==> src/rtl/uart_pkg.sv <==
// Shared UART definitions: line-format codes, oversampling ratio and the
// receiver state encoding used by uart_rx and its helpers.
package uart_pkg;

  localparam int PARITY_NONE = 0;
  localparam int PARITY_ODD  = 1;
  localparam int PARITY_EVEN = 2;

  localparam int STOP_1   = 1;
  localparam int STOP_2   = 2;
  localparam int STOP_1P5 = 3;

  localparam int OVERSAMPLE = 16;

  typedef enum logic [2:0] {
    RX_IDLE   = 3'd0,
    RX_START  = 3'd1,
    RX_DATA   = 3'd2,
    RX_PARITY = 3'd3,
    RX_STOP   = 3'd4,
    RX_DONE   = 3'd5
  } rx_state_e;

endpackage

==> src/rtl/uart_rx_tick_gen.sv <==
// 16x-baud tick generator; held at phase zero while clear is high so the
// first tick after release is aligned to the detected start edge.
module uart_rx_tick_gen
  import uart_pkg::*;
#(
  parameter int CLK_FREQ  = 50_000_000,
  parameter int BAUD_RATE = 9600
) (
  input  logic clk,
  input  logic rst,
  input  logic clear,
  output logic tick
);

  localparam int DIV_RAW = CLK_FREQ / (BAUD_RATE * OVERSAMPLE);
  localparam int DIV     = (DIV_RAW < 1) ? 1 : DIV_RAW;
  localparam int CW      = (DIV > 1) ? $clog2(DIV) : 1;
  localparam logic [CW-1:0] LAST = CW'(DIV - 1);

  logic [CW-1:0] cnt;

  always_ff @(posedge clk or negedge rst) begin
    if (!rst) begin
      cnt <= '0;
    end else if (clear || cnt == LAST) begin
      cnt <= '0;
    end else begin
      cnt <= cnt + 1'b1;
    end
  end

  assign tick = !clear && (cnt == LAST);

endmodule

==> src/rtl/uart_rx.sv <==
// UART receiver: 16x oversampling, mid-bit sampling LSB first, optional
// parity and first-stop-bit check, one-clock valid strobe with held flags.
module uart_rx
  import uart_pkg::*;
#(
  parameter int CLK_FREQ   = 50_000_000,
  parameter int BAUD_RATE  = 9600,
  parameter int PARITY_BIT = 0,
  parameter int DATA_LEN   = 8,
  parameter int STOP_BIT   = 1
) (
  input  logic                clk,
  input  logic                rst,
  input  logic                rx,
  output logic [DATA_LEN-1:0] data,
  output logic                data_valid,
  output logic                parity_err,
  output logic                frame_err,
  output logic                rx_busy
);

  if (DATA_LEN < 5 || DATA_LEN > 9) begin : g_bad_len
    $error("uart_rx: DATA_LEN must be in 5..9");
  end
  if (STOP_BIT < STOP_1 || STOP_BIT > STOP_1P5) begin : g_bad_stop
    $error("uart_rx: STOP_BIT must be 1, 2 or 3");
  end

  localparam int BCW = $clog2(DATA_LEN);
  localparam logic [BCW-1:0] LAST_BIT  = BCW'(DATA_LEN - 1);
  localparam logic [3:0]     MID_START = 4'(OVERSAMPLE / 2 - 1);
  localparam logic [3:0]     MID_BIT   = 4'(OVERSAMPLE - 1);

  rx_state_e           state, state_next;
  logic                rx_m, rx_s;
  logic [1:0]          sync_fill;
  logic                armed;
  logic                tick, mid_bit, parity_expected;
  logic [3:0]          scnt;
  logic [BCW-1:0]      bit_cnt;
  logic [DATA_LEN-1:0] shift;
  logic                perr_int, ferr_int;

  // sync_fill marks when the preset synchroniser contents have been flushed,
  // so a line held low through reset is never mistaken for a start edge.
  always_ff @(posedge clk or negedge rst) begin
    if (!rst) begin
      rx_m      <= 1'b1;
      rx_s      <= 1'b1;
      sync_fill <= 2'b00;
    end else begin
      rx_m      <= rx;
      rx_s      <= rx_m;
      sync_fill <= {sync_fill[0], 1'b1};
    end
  end

  uart_rx_tick_gen #(
    .CLK_FREQ  (CLK_FREQ),
    .BAUD_RATE (BAUD_RATE)
  ) u_tick (
    .clk   (clk),
    .rst   (rst),
    .clear (state == RX_IDLE),
    .tick  (tick)
  );

  assign mid_bit = tick && (scnt == ((state == RX_START) ? MID_START : MID_BIT));
  assign parity_expected = (PARITY_BIT == PARITY_ODD) ? ~^shift : ^shift;
  assign rx_busy = (state != RX_IDLE);

  always_ff @(posedge clk or negedge rst) begin
    if (!rst) state <= RX_IDLE;
    else      state <= state_next;
  end

  always_comb begin
    state_next = state;
    case (state)
      RX_IDLE:   if (armed && !rx_s) state_next = RX_START;
      RX_START:  if (mid_bit) state_next = rx_s ? RX_IDLE : RX_DATA;
      RX_DATA:   if (mid_bit && bit_cnt == LAST_BIT)
                   state_next = (PARITY_BIT != PARITY_NONE) ? RX_PARITY : RX_STOP;
      RX_PARITY: if (mid_bit) state_next = RX_STOP;
      RX_STOP:   if (mid_bit) state_next = RX_DONE;
      RX_DONE:   state_next = RX_IDLE;
      default:   state_next = RX_IDLE;
    endcase
  end

  // The 4-bit tick counter wraps 15->0 on its own between data/parity/stop bits.
  always_ff @(posedge clk or negedge rst) begin
    if (!rst) begin
      scnt       <= '0;
      bit_cnt    <= '0;
      armed      <= 1'b0;
      perr_int   <= 1'b0;
      ferr_int   <= 1'b0;
      data       <= '0;
      data_valid <= 1'b0;
      parity_err <= 1'b0;
      frame_err  <= 1'b0;
    end else begin
      armed      <= (state == RX_IDLE) && (armed || (sync_fill[1] && rx_s));
      data_valid <= 1'b0;
      case (state)
        RX_IDLE: begin
          scnt     <= '0;
          bit_cnt  <= '0;
          perr_int <= 1'b0;
          ferr_int <= 1'b0;
        end
        RX_START:  if (tick) scnt <= mid_bit ? 4'd0 : scnt + 4'd1;
        RX_DATA: begin
          if (tick)    scnt    <= scnt + 4'd1;
          if (mid_bit) bit_cnt <= bit_cnt + 1'b1;
        end
        RX_PARITY: begin
          if (tick)    scnt     <= scnt + 4'd1;
          if (mid_bit) perr_int <= (rx_s != parity_expected);
        end
        RX_STOP: begin
          if (tick)    scnt     <= scnt + 4'd1;
          if (mid_bit) ferr_int <= ~rx_s;
        end
        RX_DONE: begin
          data       <= shift;
          parity_err <= perr_int;
          frame_err  <= ferr_int;
          data_valid <= 1'b1;
        end
        default: ;
      endcase
    end
  end

  always_ff @(posedge clk) begin
    if (state == RX_DATA && mid_bit) shift <= {rx_s, shift[DATA_LEN-1:1]};
  end

endmodule

==> config.mk <==
export PLATFORM = ihp-sg13g2
export DESIGN_NAME = uart_rx
export DESIGN_NICKNAME = d
export VERILOG_FILES = /design/src/rtl/uart_pkg.sv /design/src/rtl/uart_rx_tick_gen.sv /design/src/rtl/uart_rx.sv
export SDC_FILE = /design/constraint.sdc
export NUM_CORES = 1
export LEC_CHECK = 0
export ABC_CLOCK_PERIOD_IN_PS = 3100
export BUFFER_PORTS_ARGS = -buffer_cell sg13g2_buf_2
export CELL_PAD_IN_SITES_DETAIL_PLACEMENT = 1
export CELL_PAD_IN_SITES_GLOBAL_PLACEMENT = 1
export CORE_AREA = 18 18 111 114
export CTS_CLUSTER_DIAMETER = 150
export DETAILED_ROUTE_END_ITERATION = 8
export DIE_AREA = 0 0 129 132
export PLACE_DENSITY = 0.7
export RECOVER_POWER = 25
export SKIP_CTS_REPAIR_TIMING = 1
export SYNTH_ARGS = -nofsm -noshare
export SYNTH_HDL_FRONTEND = slang
export SYNTH_HIERARCHICAL = 1
export SYNTH_SLANG_ARGS = --single-unit
==> constraint.sdc <==
create_clock -name clk -period 3.1 [get_ports clk]
set_input_delay 0.31 -clock clk [delete_from_list [all_inputs] [get_ports clk]]
set_output_delay 0.31 -clock clk [all_outputs]
set_load 0.01 [all_outputs]
# ---- Yosys cells after proc, flatten, opt, wreduce, memory -nomap -nowiden
# Cells that the tools add are included.
dict set report classes {
  muxes 20
  n_bitwise 1
  n_addsub 3
  n_reduce_logical 24
  eq_ne 17
}
# operator n
set op_table {}
lappend op_table {{$mux W3} 6}
lappend op_table {{$mux W4} 4}
lappend op_table {{$pmux W3 S5} 1}
lappend op_table {{$ne A2 B2 Y1 const B} 7}
lappend op_table {{$pmux W4 S3} 1}
lappend op_table {{$add A9 B1 Y9 const B} 1}
lappend op_table {{$eq A3 B3 Y1 const B} 3}
lappend op_table {{$eq A9 B9 Y1 const B} 1}
lappend op_table {{$mux W9} 1}
lappend op_table {{$reduce_xor A8 Y1} 1}
lappend op_table {{$logic_and A1 B1 Y1} 7}
lappend op_table {{$eq A3 B2 Y1 const B} 2}
lappend op_table {{$pmux W3 S2} 1}
lappend op_table {{$reduce_and A2 Y1} 3}
lappend op_table {{$reduce_bool A2 Y1} 3}
lappend op_table {{$reduce_bool A3 Y1} 2}
lappend op_table {{$reduce_and A5 Y1} 1}
lappend op_table {{$add A4 B1 Y4 const B} 1}
lappend op_table {{$eq A4 B4 Y1} 1}
lappend op_table {{$pmux W1 S2} 2}
lappend op_table {{$add A3 B1 Y3 const B} 1}
lappend op_table {{$eq A3 B1 Y1 const B} 1}
lappend op_table {{$logic_not A3 Y1} 1}
lappend op_table {{$mux W1} 3}
lappend op_table {{8 further kinds} 10}
dict set report word_totals {
  regBits 45
  word_cells 80
  output_inout_bits 12
}

# ---- Depth between registers and ports, before layout
# Gate-level depths: netlist of the first run.
dict set report logic_depth {
  ltp_word 7
  depth_mapped 12
  ltp_nobuf 9
}

# ---- Cells and area by module
# The synthesis of the first run kept the hierarchy.
# module area_each_um2 instances seq_area_each_um2 cells_each
set by_module_without_submodules {}
lappend by_module_without_submodules {uart_rx 2933.9 1 1763.6 138}
lappend by_module_without_submodules {uart_rx_tick_gen 860.0 1 440.9 47}

# ---- Least setup slack after synthesis of the first run
# Ideal clock, no wire load.
dict set report synth_timing {
  path_type {register to register}
  startpoint {reg state[0]}
  endpoint {reg shift[3]}
  slack_ns 1.562
  arrival_time_ns 1.420
  stages_incl_launch_ff 12
  path_buffers 4
  path_cell_list {dfrbpq_1 buf_4 nor2_1 nand2_1 inv_1 buf_4 nor2b_1 and4_1 buf_8 nand4_1 buf_4 mux2_1}
}
dict set report synth_via {
  elab_chain_cells 5
}
# item line
set synth_rtl {}
lappend synth_rtl {{start, declared} uart_rx.sv:34} ;# rx_state_e state, state_next;
lappend synth_rtl {{start signal, assigned} uart_rx.sv:74} ;# else state <= state_next;
lappend synth_rtl {{$logic_not A3 Y1} uart_rx.sv:64} ;# .clear (state == RX_IDLE),
lappend synth_rtl {{$logic_not A1 Y1} uart_rx_tick_gen.sv:32} ;# assign tick = !clear && (cnt == LAST);
lappend synth_rtl {{$logic_and A1 B1 Y1} uart_rx_tick_gen.sv:32}
lappend synth_rtl {{named net tick} uart_rx.sv:38} ;# logic tick, mid_bit, parity_expected;
lappend synth_rtl {{$logic_and A1 B1 Y1} uart_rx.sv:68} ;# assign mid_bit = tick && (scnt == ((state == RX_START) ? MID_START : MID_BIT));
lappend synth_rtl {{$logic_and A1 B1 Y1} uart_rx.sv:138} ;# if (state == RX_DATA && mid_bit) shift <= {rx_s, shift[DATA_LEN-1:1]};
lappend synth_rtl {{end signal, assigned} uart_rx.sv:138}
lappend synth_rtl {{end, declared} uart_rx.sv:41} ;# logic [DATA_LEN-1:0] shift;
# The timed path passes the listed nets, and every way through them passes these cells.
# A chain may end at the register's enable or synchronous reset.

# ---- Final worst setup path of the first run
dict set report layout_timing {
  startpoint {reg u_tick.cnt[6]}
  endpoint {reg shift[4]}
}
dict set report layout_via {
  elab_chain_cells 4
}
# item line
set layout_rtl {}
lappend layout_rtl {{start, declared} uart_rx_tick_gen.sv:20} ;# logic [CW-1:0] cnt;
lappend layout_rtl {{start signal, assigned} uart_rx_tick_gen.sv:28} ;# cnt <= cnt + 1'b1;
lappend layout_rtl {{$eq A9 B9 Y1} uart_rx_tick_gen.sv:32}
lappend layout_rtl {{$logic_and A1 B1 Y1} uart_rx_tick_gen.sv:32}
lappend layout_rtl {{named net tick} uart_rx.sv:38}
lappend layout_rtl {{$logic_and A1 B1 Y1} uart_rx.sv:68}
lappend layout_rtl {{$logic_and A1 B1 Y1} uart_rx.sv:138}
# The timed path passes the listed nets, and every way through them passes these cells.

==> summary.md, run 1 <==
| Metric | Value |
|---|---|
| Status | `completed` |
| Post-placement cell area | `3939 um2` |
| Nets | `224` |
| Fillcell total | `572` |
| Gr busiest metal | `Metal2` |
| First DRT Iteration DRCs | `51` |
| Via count | `1389` |
| Max Slew Vio Count | `0` |
| P per Cell Area | `310.3 nW/um2` |
| Min-Delay Path Class | `input port to register` |
| Metal3 Usage GRT | `7.025%` |
| Largest area contributor in the netlist | `dfrbpq_1` |
| Well Taps | `0` |
| Setup CP Type | `register to register` |
| Critical path startpoint | `u_tick/cnt[6]$_DFF_PN0_` |
| Top-area cell type share of the netlist area | `58.11%` |
| Fin Clk Skew | `0.003726 ns` |
| Worst-Margin Slew | `0.3596 ns` |
| Synth Flop Type | `dfrbpq_1` |
| First-pass DRT Iterations | `4` |
| Detail Route Antenna Nets | `0` |
| Synthesis warning total | `4` |
| Top Ports | `15` |
| Tot GR Track Use | `5.153%` |
| DRT Wirelength | `5741 um` |
| Average cell area after synthesis | `20.51 um2` |
| Port bufs | `14` |
| Synth Cell Area | `3794 um2` |
| LEAKAGE | `290.9 nW` |
| Post-route DRC violation count | `0` |
| Highest clock rate | `535.0 MHz` |
| P&R area growth vs syn | `7.652%` |
| Rows | `25` |
| CTS Root Cell | `buf_4` |
| Final instance area | `4084 um2` |
| Pre-CTS setup slack | `1.241 ns` |
| WHS Path Cells | `2` |
| Largest net degree at the start of global routing | `9` |
| Cells after synthesis | `185` |
| Starting Density | `43.34%` |
| Sequential cell area fraction in the yosys report | `58.11%` |
| Routed len/inst | `25.86 um` |
| Worst setup margin | `1.231 ns` |
| Hpwl dp | `4358 um` |
| Die Wd | `129 um` |
| CTS tree | `done` |
| Worst EP arrival | `1.98 ns` |
| First-pass GRT wire length | `9669 um` |
| Grt ovf | `0` |
| Vias/cell | `6.257` |
| Reg2Reg Depth | `7` |
| Die area | `17030 um2` |
| Max VDD drop | `2.222 mV` |
| Proportion of layout cells with a drive suffix above 1 | `12.16%` |
| RSZ-0062 raised after global routing | `false` |
| Worst-case clock buffer depth | `2` |
| Critical path fanouts, max | `8` |
| CTS H-Tree Depth | `3` |
| Metal4 usage | `0%` |
| Top post-synthesis cells by area | `dfrbpq_1 (58%), mux2_1 (8.6%), xnor2_1 (3.8%)` |
| Crit path capture type | `register` |
| Final Hold Viols | `0` |
| Hold_sp | `rx` |
| Final setup violation count | `0` |
| Worst-skew pair later-pin latency | `0.23 ns` |
| Sum Neg Setup Slack | `0 ns` |
| GP Congestion | `0.4541` |
| Antenna cells | `0` |
| Worst-path clk slew | `0.04 ns` |
| CTS Buf Count | `9` |
| Die Y | `132 um` |
| Metal2 Usage GRT | `14.34%` |
| Fin crit share | `60.30%` |
| Tmin final | `1.869 ns` |
| Vias in the first global route | `1495` |
| Max-fanout violation count | `0` |
| #FFs+latches synth | `45` |
| Startpoint Class | `register` |
| Unique masters post-synth | `31` |
| WP data required | `3.21 ns` |
| Antenna violations before repair | `0` |
| R2r startpoint | `u_tick/cnt[6]$_DFF_PN0_` |
| Max-Cap Viols | `0` |
| # clock sinks | `45` |
| Slew margin rel. | `85.66%` |
| CORE AREA | `8754 um2` |
cell usage in the layout (no fill, tap or decap):
cell and count:
a21o_1 2, o21ai_1 14, or3_1 4, dfrbpq_1 45, inv_1 11, nand2_1 13, nor2_2 1, a21oi_1 6
buf_1 13, nor4_1 1, nand3_1 4, mux2_1 18, nand4_1 7, xor2_1 6, mux2_2 1, buf_4 9
or3_2 1, nor3_1 6, tiehi 9, buf_2 13, a221oi_1 4, nand2b_1 2, and2_1 1, nor4_2 1
nor2b_1 5, and4_1 1, or2_2 1, nand3b_1 1, xnor2_1 10, nor2_1 12
layout make-up:
class | instances | area [um2] | share of cell area (%)
flip-flops and latches | 45 | 2205 | 53.98
repair buffers | 26 | 212.3 | 5.198
clock buffers | 9 | 130.6 | 3.199
clock inverters | 3 | 16.33 | 0.3998
inverters | 8 | 43.55 | 1.066
tie cells | 9 | 65.32 | 1.599
multi-input cells | 122 | 1412 | 34.56
worst max-delay path: stages (launching register included):
cell and delay, ns:
dfrbpq_1 0.24, nand2b_1 0.13, nor4_2 0.25, nor2b_1 0.17
and4_1 0.27, nand4_1 0.28, buf_1 0.23, mux2_1 0.18
power breakdown:
group / internal (mW) / switching, mW
Clock: 0.109 / 0.123
Sequential: 0.837 / 0.0296
Combinational: 0.0624 / 0.105
sequential cells by signal (all words and copies together), names as in the netlist:
signal      cells
frame_err       1
shift           8
data_valid      1
rx_m            1
armed           1
scnt            4
ferr_int        1
rx_s            1
data            8
state           3
u_tick/cnt      9
perr_int        1
parity_err      1
bit_cnt         3
sync_fill       2
routing by layer:
layer / vias to the layer above / wire length (um)
Metal2: 631 / 3347
Metal3: 19 / 2300
Metal5: - / 0
Metal4: 0 / 94
Metal1: 739 / -
path summary, 6_finish.rpt:
path / to / slack [ns]
hold reg to reg: sync_fill[1]$_DFF_PN0_ / 0.19
setup / recovery: shift[4]$_DFFE_PP_ / 1.23
max in group asynchronous: data[7]$_DFFE_PN0P_ / 2.05
hold / removal: rx_m$_DFF_PN1_ / 0.19
min in group asynchronous: u_tick/cnt[7]$_DFF_PN0_ / 0.37
setup reg to reg: shift[4]$_DFFE_PP_ / 1.23
through the flow:
step | power, mW | std cells | utilization [%] | hold slack [ns]
2_1_floorplan | 1.001 | 193 | - | 0.1836
3_3_place_gp | 1.037 | 210 | 44.99 | 0.1843
3_5_place_dp | 1.045 | 210 | 44.99 | 0.1848
4_1_cts | 1.279 | 222 | 46.67 | 0.1802
5_1_grt | 1.330 | 222 | 46.65 | 0.1692
6_report | 1.267 | 222 | 46.65 | 0.1886
cells in the mapped netlist, types with 2 or more instances:
master     n
inv_1      8
nand4_1    7
dfrbpq_1  45
nand2_1   13
or3_1      4
a21o_1     2
nand2b_1   2
xnor2_1   10
nor2_1    12
nor2b_1    5
a221oi_1   4
o21ai_1   14
mux2_1    18
buf_4      6
xor2_1     6
a21oi_1    6
nand3_1    4
nor3_1     6
logic make-up after synthesis:
kind of cell,Yosys count,synth area share [%]
AOI/OAI and AO/OA,26,6.982
muxes,19,9.134
xor gates and xnor gates,16,6.121
and+or+nand+nor,61,14.97
other,1,0.1913
buffers and inverters,17,4.495
DFF,45,58.11
No activity file was read; power rests on OpenSTA's default activity.
==> run 2, diff against run 1 <==
Settings changed: ABC_CLOCK_PERIOD_IN_PS 3100 to 1600, CORE_AREA 18 18 111 114 to 18 18 112 115, DIE_AREA 0 0 129 132 to 0 0 130 133, PLACE_DENSITY 0.7 to 0.71.
Clock period 3.1 ns to 1.6 ns, I/O delays scaled along.
==> run 2 against run 1 <==
Critical path depth is 1 higher. Critical path type unchanged. Critical endpoint is now bit_cnt[2]$_DFFE_PN0P_. Global-route usage is 0.32 points lower. Highest routed layer unchanged. Die area is 1.5% higher. Final area is 3.6% higher. Register-to-register slack worse by 1.2 ns.
==> summary.md, run 2 (same netlist as run 1, synthesis figures left out) <==
| Metric | Value |
|---|---|
| Grt ovf | `0 (unchanged)` |
| Fillcell total | `584 (+2.1%)` |
| RSZ-0062 raised after global routing | `true` |
| Top reg by flops | `u_tick/cnt` |
| Starting Density | `42.89% (-0.44 points)` |
| First-pass DRT Iterations | `4 (unchanged)` |
| Max VDD drop | `5.365 mV (+140%)` |
| Fin crit share | `95.57% (+35 points)` |
| Min-Delay Path Class | `input port to register` |
| Detail Route Antenna Nets | `0 (unchanged)` |
| FF-to-FF setup slack | `0.07 ns (-1.16 ns)` |
| Antenna violations before repair | `0 (unchanged)` |
| Crit path capture type | `register` |
| CTS Root Cell | `buf_4` |
| Max-Cap Viols | `0 (unchanged)` |
| Die area | `17290 um2 (+1.5%)` |
| Worst setup margin | `0.07090 ns (-1.160 ns)` |
| Vias in the first global route | `1577 (+5.5%)` |
| Top Ports | `15 (unchanged)` |
| P&R area growth vs syn | `11.53%` |
| LEAKAGE | `287.5 nW (-1.2%)` |
| Pre-CTS setup slack | `0.02008 ns (-1.221 ns)` |
| Reg2Reg Depth | `8 (+1)` |
| Tmin final | `1.529 ns (-0.3401 ns)` |
| First-pass GRT wire length | `9504 um (-1.7%)` |
| Cell Chain, Critical Path | `nand2b_1 -> nor4_2 -> nor2b_2 -> and4_1 -> nand4_1 -> nor4_2 -> a21o_1 -> a21o_1` |
| Post-route DRC violation count | `0 (unchanged)` |
| Commonest cells after routing, fill and taps aside | `dfrbpq_1 (42), buf_1 (26), mux2_1 (18)` |
| Hold_sp | `rx` |
| Proportion of layout cells with a drive suffix above 1 | `15.19% (+3.0 points)` |
| Worst path top cell family by delay | `simple AND/OR/NAND/NOR gates` |
| Final Hold Viols | `0 (unchanged)` |
| Cell Count, Final, Fillers Out | `237 (+6.8%)` |
| Tot GR Track Use | `4.833% (-0.32 points)` |
| Max Slew Vio Count | `0 (unchanged)` |
| Antenna cells | `0 (unchanged)` |
| CP max stage cell | `dfrbpq_1` |
| CTS tree | `done` |
| WHS Path Cells | `2 (unchanged)` |
| GP Congestion | `0.4722 (+4.0%)` |
| Worst-path clk slew | `0.05 ns (about the same)` |
| Max FFs per register | `9 (unchanged)` |
| # clock sinks | `45 (unchanged)` |
| P per Cell Area | `589.4 nW/um2 (+90%)` |
| Rows | `25 (unchanged)` |
| Max incr delay on CP | `0.21 ns (-0.07 ns)` |
| WP data required | `1.70 ns (-1.51 ns)` |
| CTS Buf Count | `9 (unchanged)` |
| Worst EP arrival | `1.63 ns (-0.35 ns)` |
| Well Taps | `0 (unchanged)` |
| Largest net degree at the start of global routing | `9 (unchanged)` |
| Final core utilization | `47.84% (+1.2 points)` |
| Setup CP Type | `register to register` |
| R2r startpoint | `u_tick/cnt[7]$_DFF_PN0_` |
| Vias/cell | `5.979 (-4.4%)` |
| Max-fanout violation count | `0 (unchanged)` |
| First DRT Iteration DRCs | `75 (+47%)` |
| Nets | `239 (+6.7%)` |
| Die Y | `133 um (+0.76%)` |
| Status | `completed` |
| Slew margin rel. | `90.65% (+5.0 points)` |
| Bufs and invs on worst path | `0 (-1)` |
| R2r endpoint | `bit_cnt[2]$_DFFE_PN0P_` |
| CORE AREA | `8845 um2 (+1.0%)` |
| Startpoint Class | `register` |
| Highest clock rate | `654.0 MHz (+22%)` |
| Placed Cells | `219 (+4.3%)` |
| Final setup violation count | `0 (unchanged)` |
| CTS H-Tree Depth | `3 (unchanged)` |
| Metal3 WL post-DR | `2351 um (+2.2%)` |
| Total chip power | `2.494 mW (+97%)` |
| Routed len/inst | `23.96 um (-7.4%)` |
| Hold_ws | `0.04580 ns (-0.1428 ns)` |
| Worst-skew pair later-pin latency | `0.22 ns (about the same)` |
| DRT Metal2 WL | `3299 um (-1.4%)` |
| Worst-Margin Slew | `0.2346 ns (-0.1251 ns)` |
| Worst-case clock buffer depth | `2 (unchanged)` |
| Most common cell after layout, fill and taps aside | `dfrbpq_1` |
| Hold Path End | `rx_m$_DFF_PN1_` |
| Die Wd | `130 um (+0.78%)` |
| Port bufs | `14 (unchanged)` |
| Metal4 WL post-DR | `28 um (-70%)` |
| Via count | `1417 (+2.0%)` |
| Critical path fanouts, max | `4 (-4)` |
| Top Registers | `u_tick/cnt (9), data (8), shift (8)` |
| DRT Wirelength | `5678 um (-1.1%)` |
| Hpwl dp | `4302 um (-1.3%)` |
| Fin Clk Skew | `0.006308 ns (+0.002581 ns)` |
## run 2: cell types whose count changed in the layout (fill, tap and decap cells not counted), sizes merged
cell  before  now
buf       35   50
## run 2: stage by stage
stage | instance area, um2 | TNS, ns
after global routing | 4231 | -0.04956
after global placement | 4012 | 0
after detailed placement | 4012 | 0
after floorplan | 3852 | 0
final | 4231 | 0
after CTS | 4159 | -0.002647
## run 2: worst register-to-register path, stage delays in order (launching register included)
cell and delay (ns):
dfrbpq_1 0.21, nand2b_1 0.14, nor4_2 0.18, nor2b_2 0.15
and4_1 0.17, nand4_1 0.19, nor4_2 0.17, a21o_1 0.11
a21o_1 0.10
## run 2: routing by layer
layer / part of all wire, % / up-vias / global-route usage, %
Metal4: 0.49 / 0 / 0
Metal2: 58 / 642 / 13.05
Metal5: 0 / - / 0
Metal1: - / 770 / -
Metal3: 41 / 5 / 7.141
## run 2: worst max-delay path by stage
stage,slack [ns],startpoint,end,cells past startpoint
floorplan,0.06,state[0]$_DFFE_PN0P_,shift[3]$_DFFE_PP_,11
global placement,0.11,u_tick/cnt[3]$_DFF_PN0_,state[0]$_DFFE_PN0P_,9
detailed placement,0.02,u_tick/cnt[0]$_DFF_PN0_,bit_cnt[2]$_DFFE_PN0P_,8
CTS,-0.003,u_tick/cnt[0]$_DFF_PN0_,bit_cnt[2]$_DFFE_PN0P_,8
global route,-0.04,u_tick/cnt[7]$_DFF_PN0_,bit_cnt[2]$_DFFE_PN0P_,8
finish,0.07,u_tick/cnt[7]$_DFF_PN0_,bit_cnt[2]$_DFFE_PN0P_,8
## run 2: report_power, final
part / total, mW / internal [mW] / switching [mW]
Clock: 0.447 / 0.212 / 0.235
Sequential: 1.67 / 1.62 / 0.0468
Combinational: 0.375 / 0.141 / 0.235
## run 2: final cells by class
cell class              instances  area (um2)  share of cell area, %
multi-input cells             122        1435                  33.92
repair buffers                 41       330.2                  7.804
inverters                       8       43.55                  1.029
tie cells                       9       65.32                  1.544
flip-flops and latches         45        2210                  52.23
clock buffers                   9       130.6                  3.087
clock inverters                 3       16.33                 0.3859
==> run 3, diff against run 2 <==
==> constraint.sdc (replaced) <==
create_clock -name clk -period 1.6 [get_ports clk]
set_input_delay 0.16 -clock clk [delete_from_list [all_inputs] [get_ports clk]]
set_output_delay 0.16 -clock clk [all_outputs]
set_load 0.1 [all_outputs]
==> run 3 against run 2 <==
Final area shrank 1.6%. Fmax is essentially flat. Largest cell class unchanged. Worst setup slack better by 0.00097 ns. Critical path depth is the same. Utilization down 0.76 points. Largest power group unchanged. Clock power increased by 3%. First-iteration DRC count grew 32%. Sequential share of layout area rose by 0.71 points. Cell count shrank 3.4%.
==> summary.md, run 3 (same netlist as run 1, synthesis figures left out) <==
| Metric | Value |
|---|---|
| Proportion of layout cells with a drive suffix above 1 | `15.28% (+0.094 points)` |
| Die Y | `133 um (unchanged)` |
| CTS tree | `done` |
| Die Wd | `130 um (unchanged)` |
| Max VDD drop | `5.252 mV (-2.1%)` |
| Starting Density | `42.89% (unchanged)` |
| First-pass GRT wire length | `9590 um (+0.90%)` |
| Hpwl dp | `4275 um (-0.63%)` |
| Min-Delay Path Class | `input port to register` |
| Status | `completed` |
| Total chip power | `2.562 mW (+2.7%)` |
| First-pass DRT Iterations | `4 (unchanged)` |
| Worst-skew pair later-pin latency | `0.23 ns (about the same)` |
| Worst EP arrival | `1.65 ns (+0.02 ns)` |
| Well Taps | `0 (unchanged)` |
| Max FFs per register | `9 (unchanged)` |
| Worst-Margin Slew | `0.2572 ns (+0.02259 ns)` |
| Setup CP Type | `register to register` |
| Vias/cell | `6.210 (+3.9%)` |
| Largest net degree at the start of global routing | `9 (unchanged)` |
| First DRT Iteration DRCs | `99 (+32%)` |
| Final instance area | `4164 um2 (-1.6%)` |
| Crit path capture type | `register` |
| Worst setup margin | `0.07188 ns (+0.0009706 ns)` |
| Final Hold Viols | `0 (unchanged)` |
| Detail Route Antenna Nets | `0 (unchanged)` |
| Startpoint Class | `register` |
| R2r startpoint | `u_tick/cnt[0]$_DFF_PN0_` |
| Tot GR Track Use | `5.026% (+0.19 points)` |
| Fin crit share | `95.51% (about the same)` |
| Max-fanout violation count | `0 (unchanged)` |
| P&R area growth vs syn | `9.756%` |
| Highest clock rate | `654.4 MHz (about the same)` |
| Critical path fanouts, max | `6 (+2)` |
| Die area | `17290 um2 (unchanged)` |
| CORE AREA | `8845 um2 (unchanged)` |
| Vias in the first global route | `1507 (-4.4%)` |
| Antenna violations before repair | `0 (unchanged)` |
| GP Congestion | `0.4734 (+0.25%)` |
| Commonest cells after routing, fill and taps aside | `dfrbpq_1 (45), mux2_1 (18), buf_1 (18)` |
| Grt ovf | `0 (unchanged)` |
| Tmin final | `1.528 ns (-0.0009706 ns)` |
| Setup crit end | `bit_cnt[2]$_DFFE_PN0P_` |
| Worst-path clk slew | `0.05 ns (about the same)` |
| Port bufs | `14 (unchanged)` |
| Reg2Reg Depth | `8 (unchanged)` |
| R2r endpoint | `bit_cnt[2]$_DFFE_PN0P_` |
| P per Cell Area | `615.3 nW/um2 (+4.4%)` |
| CTS H-Tree Depth | `3 (unchanged)` |
| Final setup violation count | `0 (unchanged)` |
| Worst-case clock buffer depth | `2 (unchanged)` |
| Top Registers | `u_tick/cnt (9), data (8), shift (8)` |
| Routed len/inst | `25.56 um (+6.7%)` |
| Via count | `1422 (+0.35%)` |
| Post-placement cell area | `4010 um2 (about the same)` |
| Post-route DRC violation count | `0 (unchanged)` |
| CTS Root Cell | `buf_4` |
| Top Ports | `15 (unchanged)` |
| Slew margin rel. | `89.74% (-0.90 points)` |
| Hold_ws | `0.03302 ns (-0.01278 ns)` |
| Pre-CTS setup slack | `0.08213 ns (+0.06205 ns)` |
| DRT Wirelength | `5854 um (+3.1%)` |
| Max-Cap Viols | `0 (unchanged)` |
| Critical path startpoint | `u_tick/cnt[0]$_DFF_PN0_` |
| Antenna cells | `0 (unchanged)` |
| WP data required | `1.72 ns (+0.02 ns)` |
| Top reg by flops | `u_tick/cnt` |
| Most common cell after layout, fill and taps aside | `dfrbpq_1` |
| LEAKAGE | `291.7 nW (+1.5%)` |
| Sum Neg Setup Slack | `0 ns (unchanged)` |
| # clock sinks | `45 (unchanged)` |
| FF-to-FF setup slack | `0.07 ns (about the same)` |
| Rows | `25 (unchanged)` |
| Max Slew Vio Count | `0 (unchanged)` |
| Fin Clk Skew | `0.006445 ns (+0.0001375 ns)` |
| CTS Buf Count | `9 (unchanged)` |
| Nets | `231 (-3.3%)` |
-- run 3: cell types whose count changed in the layout (fill, tap and decap cells not counted), sizes merged --
cell / change
buf: -8
-- run 3: worst max-delay path: stages, from the launching register on --
cell and delay [ns]:
dfrbpq_1 0.23, or2_2 0.16, nor4_2 0.14, nor2b_2 0.15, and4_1 0.18, nand4_1 0.20, nor4_1 0.15, a21o_1 0.11
a21o_1 0.10
-- run 3: power by group --
group | switching (mW) | internal [mW]
sequential | 0.0523 | 1.62
combinational | 0.290 | 0.136
clock | 0.250 | 0.212
-- run 3: worst min path at each step --
stage                     cells past startpoint           start             end  slack, ns
after detailed placement                      0  rx_m$_DFF_PN1_  rx_s$_DFF_PN1_       0.18
after global placement                        0  rx_m$_DFF_PN1_  rx_s$_DFF_PN1_       0.19
after global routing                          2              rx  rx_m$_DFF_PN1_       0.01
after floorplan                               0  rx_m$_DFF_PN1_  rx_s$_DFF_PN1_       0.18
after CTS                                     2              rx  rx_m$_DFF_PN1_       0.02
final                                         2              rx  rx_m$_DFF_PN1_       0.03
-- run 3: layout make-up --
cell class / count / area (um2)
Timing Repair Buffer: 33 / 272.2
Clock buffer: 9 / 130.6
Inverter: 8 / 47.17
Sequential cell: 45 / 2205
Fill cell: 579 / 4681
Multi-Input combinational cell: 122 / 1428
Clock inverter: 3 / 16.33
Tie cell: 9 / 65.32
-- run 3: routing by layer --
| layer | wire length, um | track usage, % | up-vias |
|---|---|---|---|
| Metal1 | - | - | 756 |
| Metal2 | 3305 | 13.74 | 654 |
| Metal3 | 2473 | 7.302 | 12 |
| Metal4 | 75 | 0 | 0 |
| Metal5 | 0 | 0 | - |
-- run 3: stage by stage --
stage,cells,utilization (%)
after floorplan,193,-
after global placement,217,45.33
after detailed placement,217,45.33
after CTS,229,46.99
after global routing,229,47.08
final,229,47.08
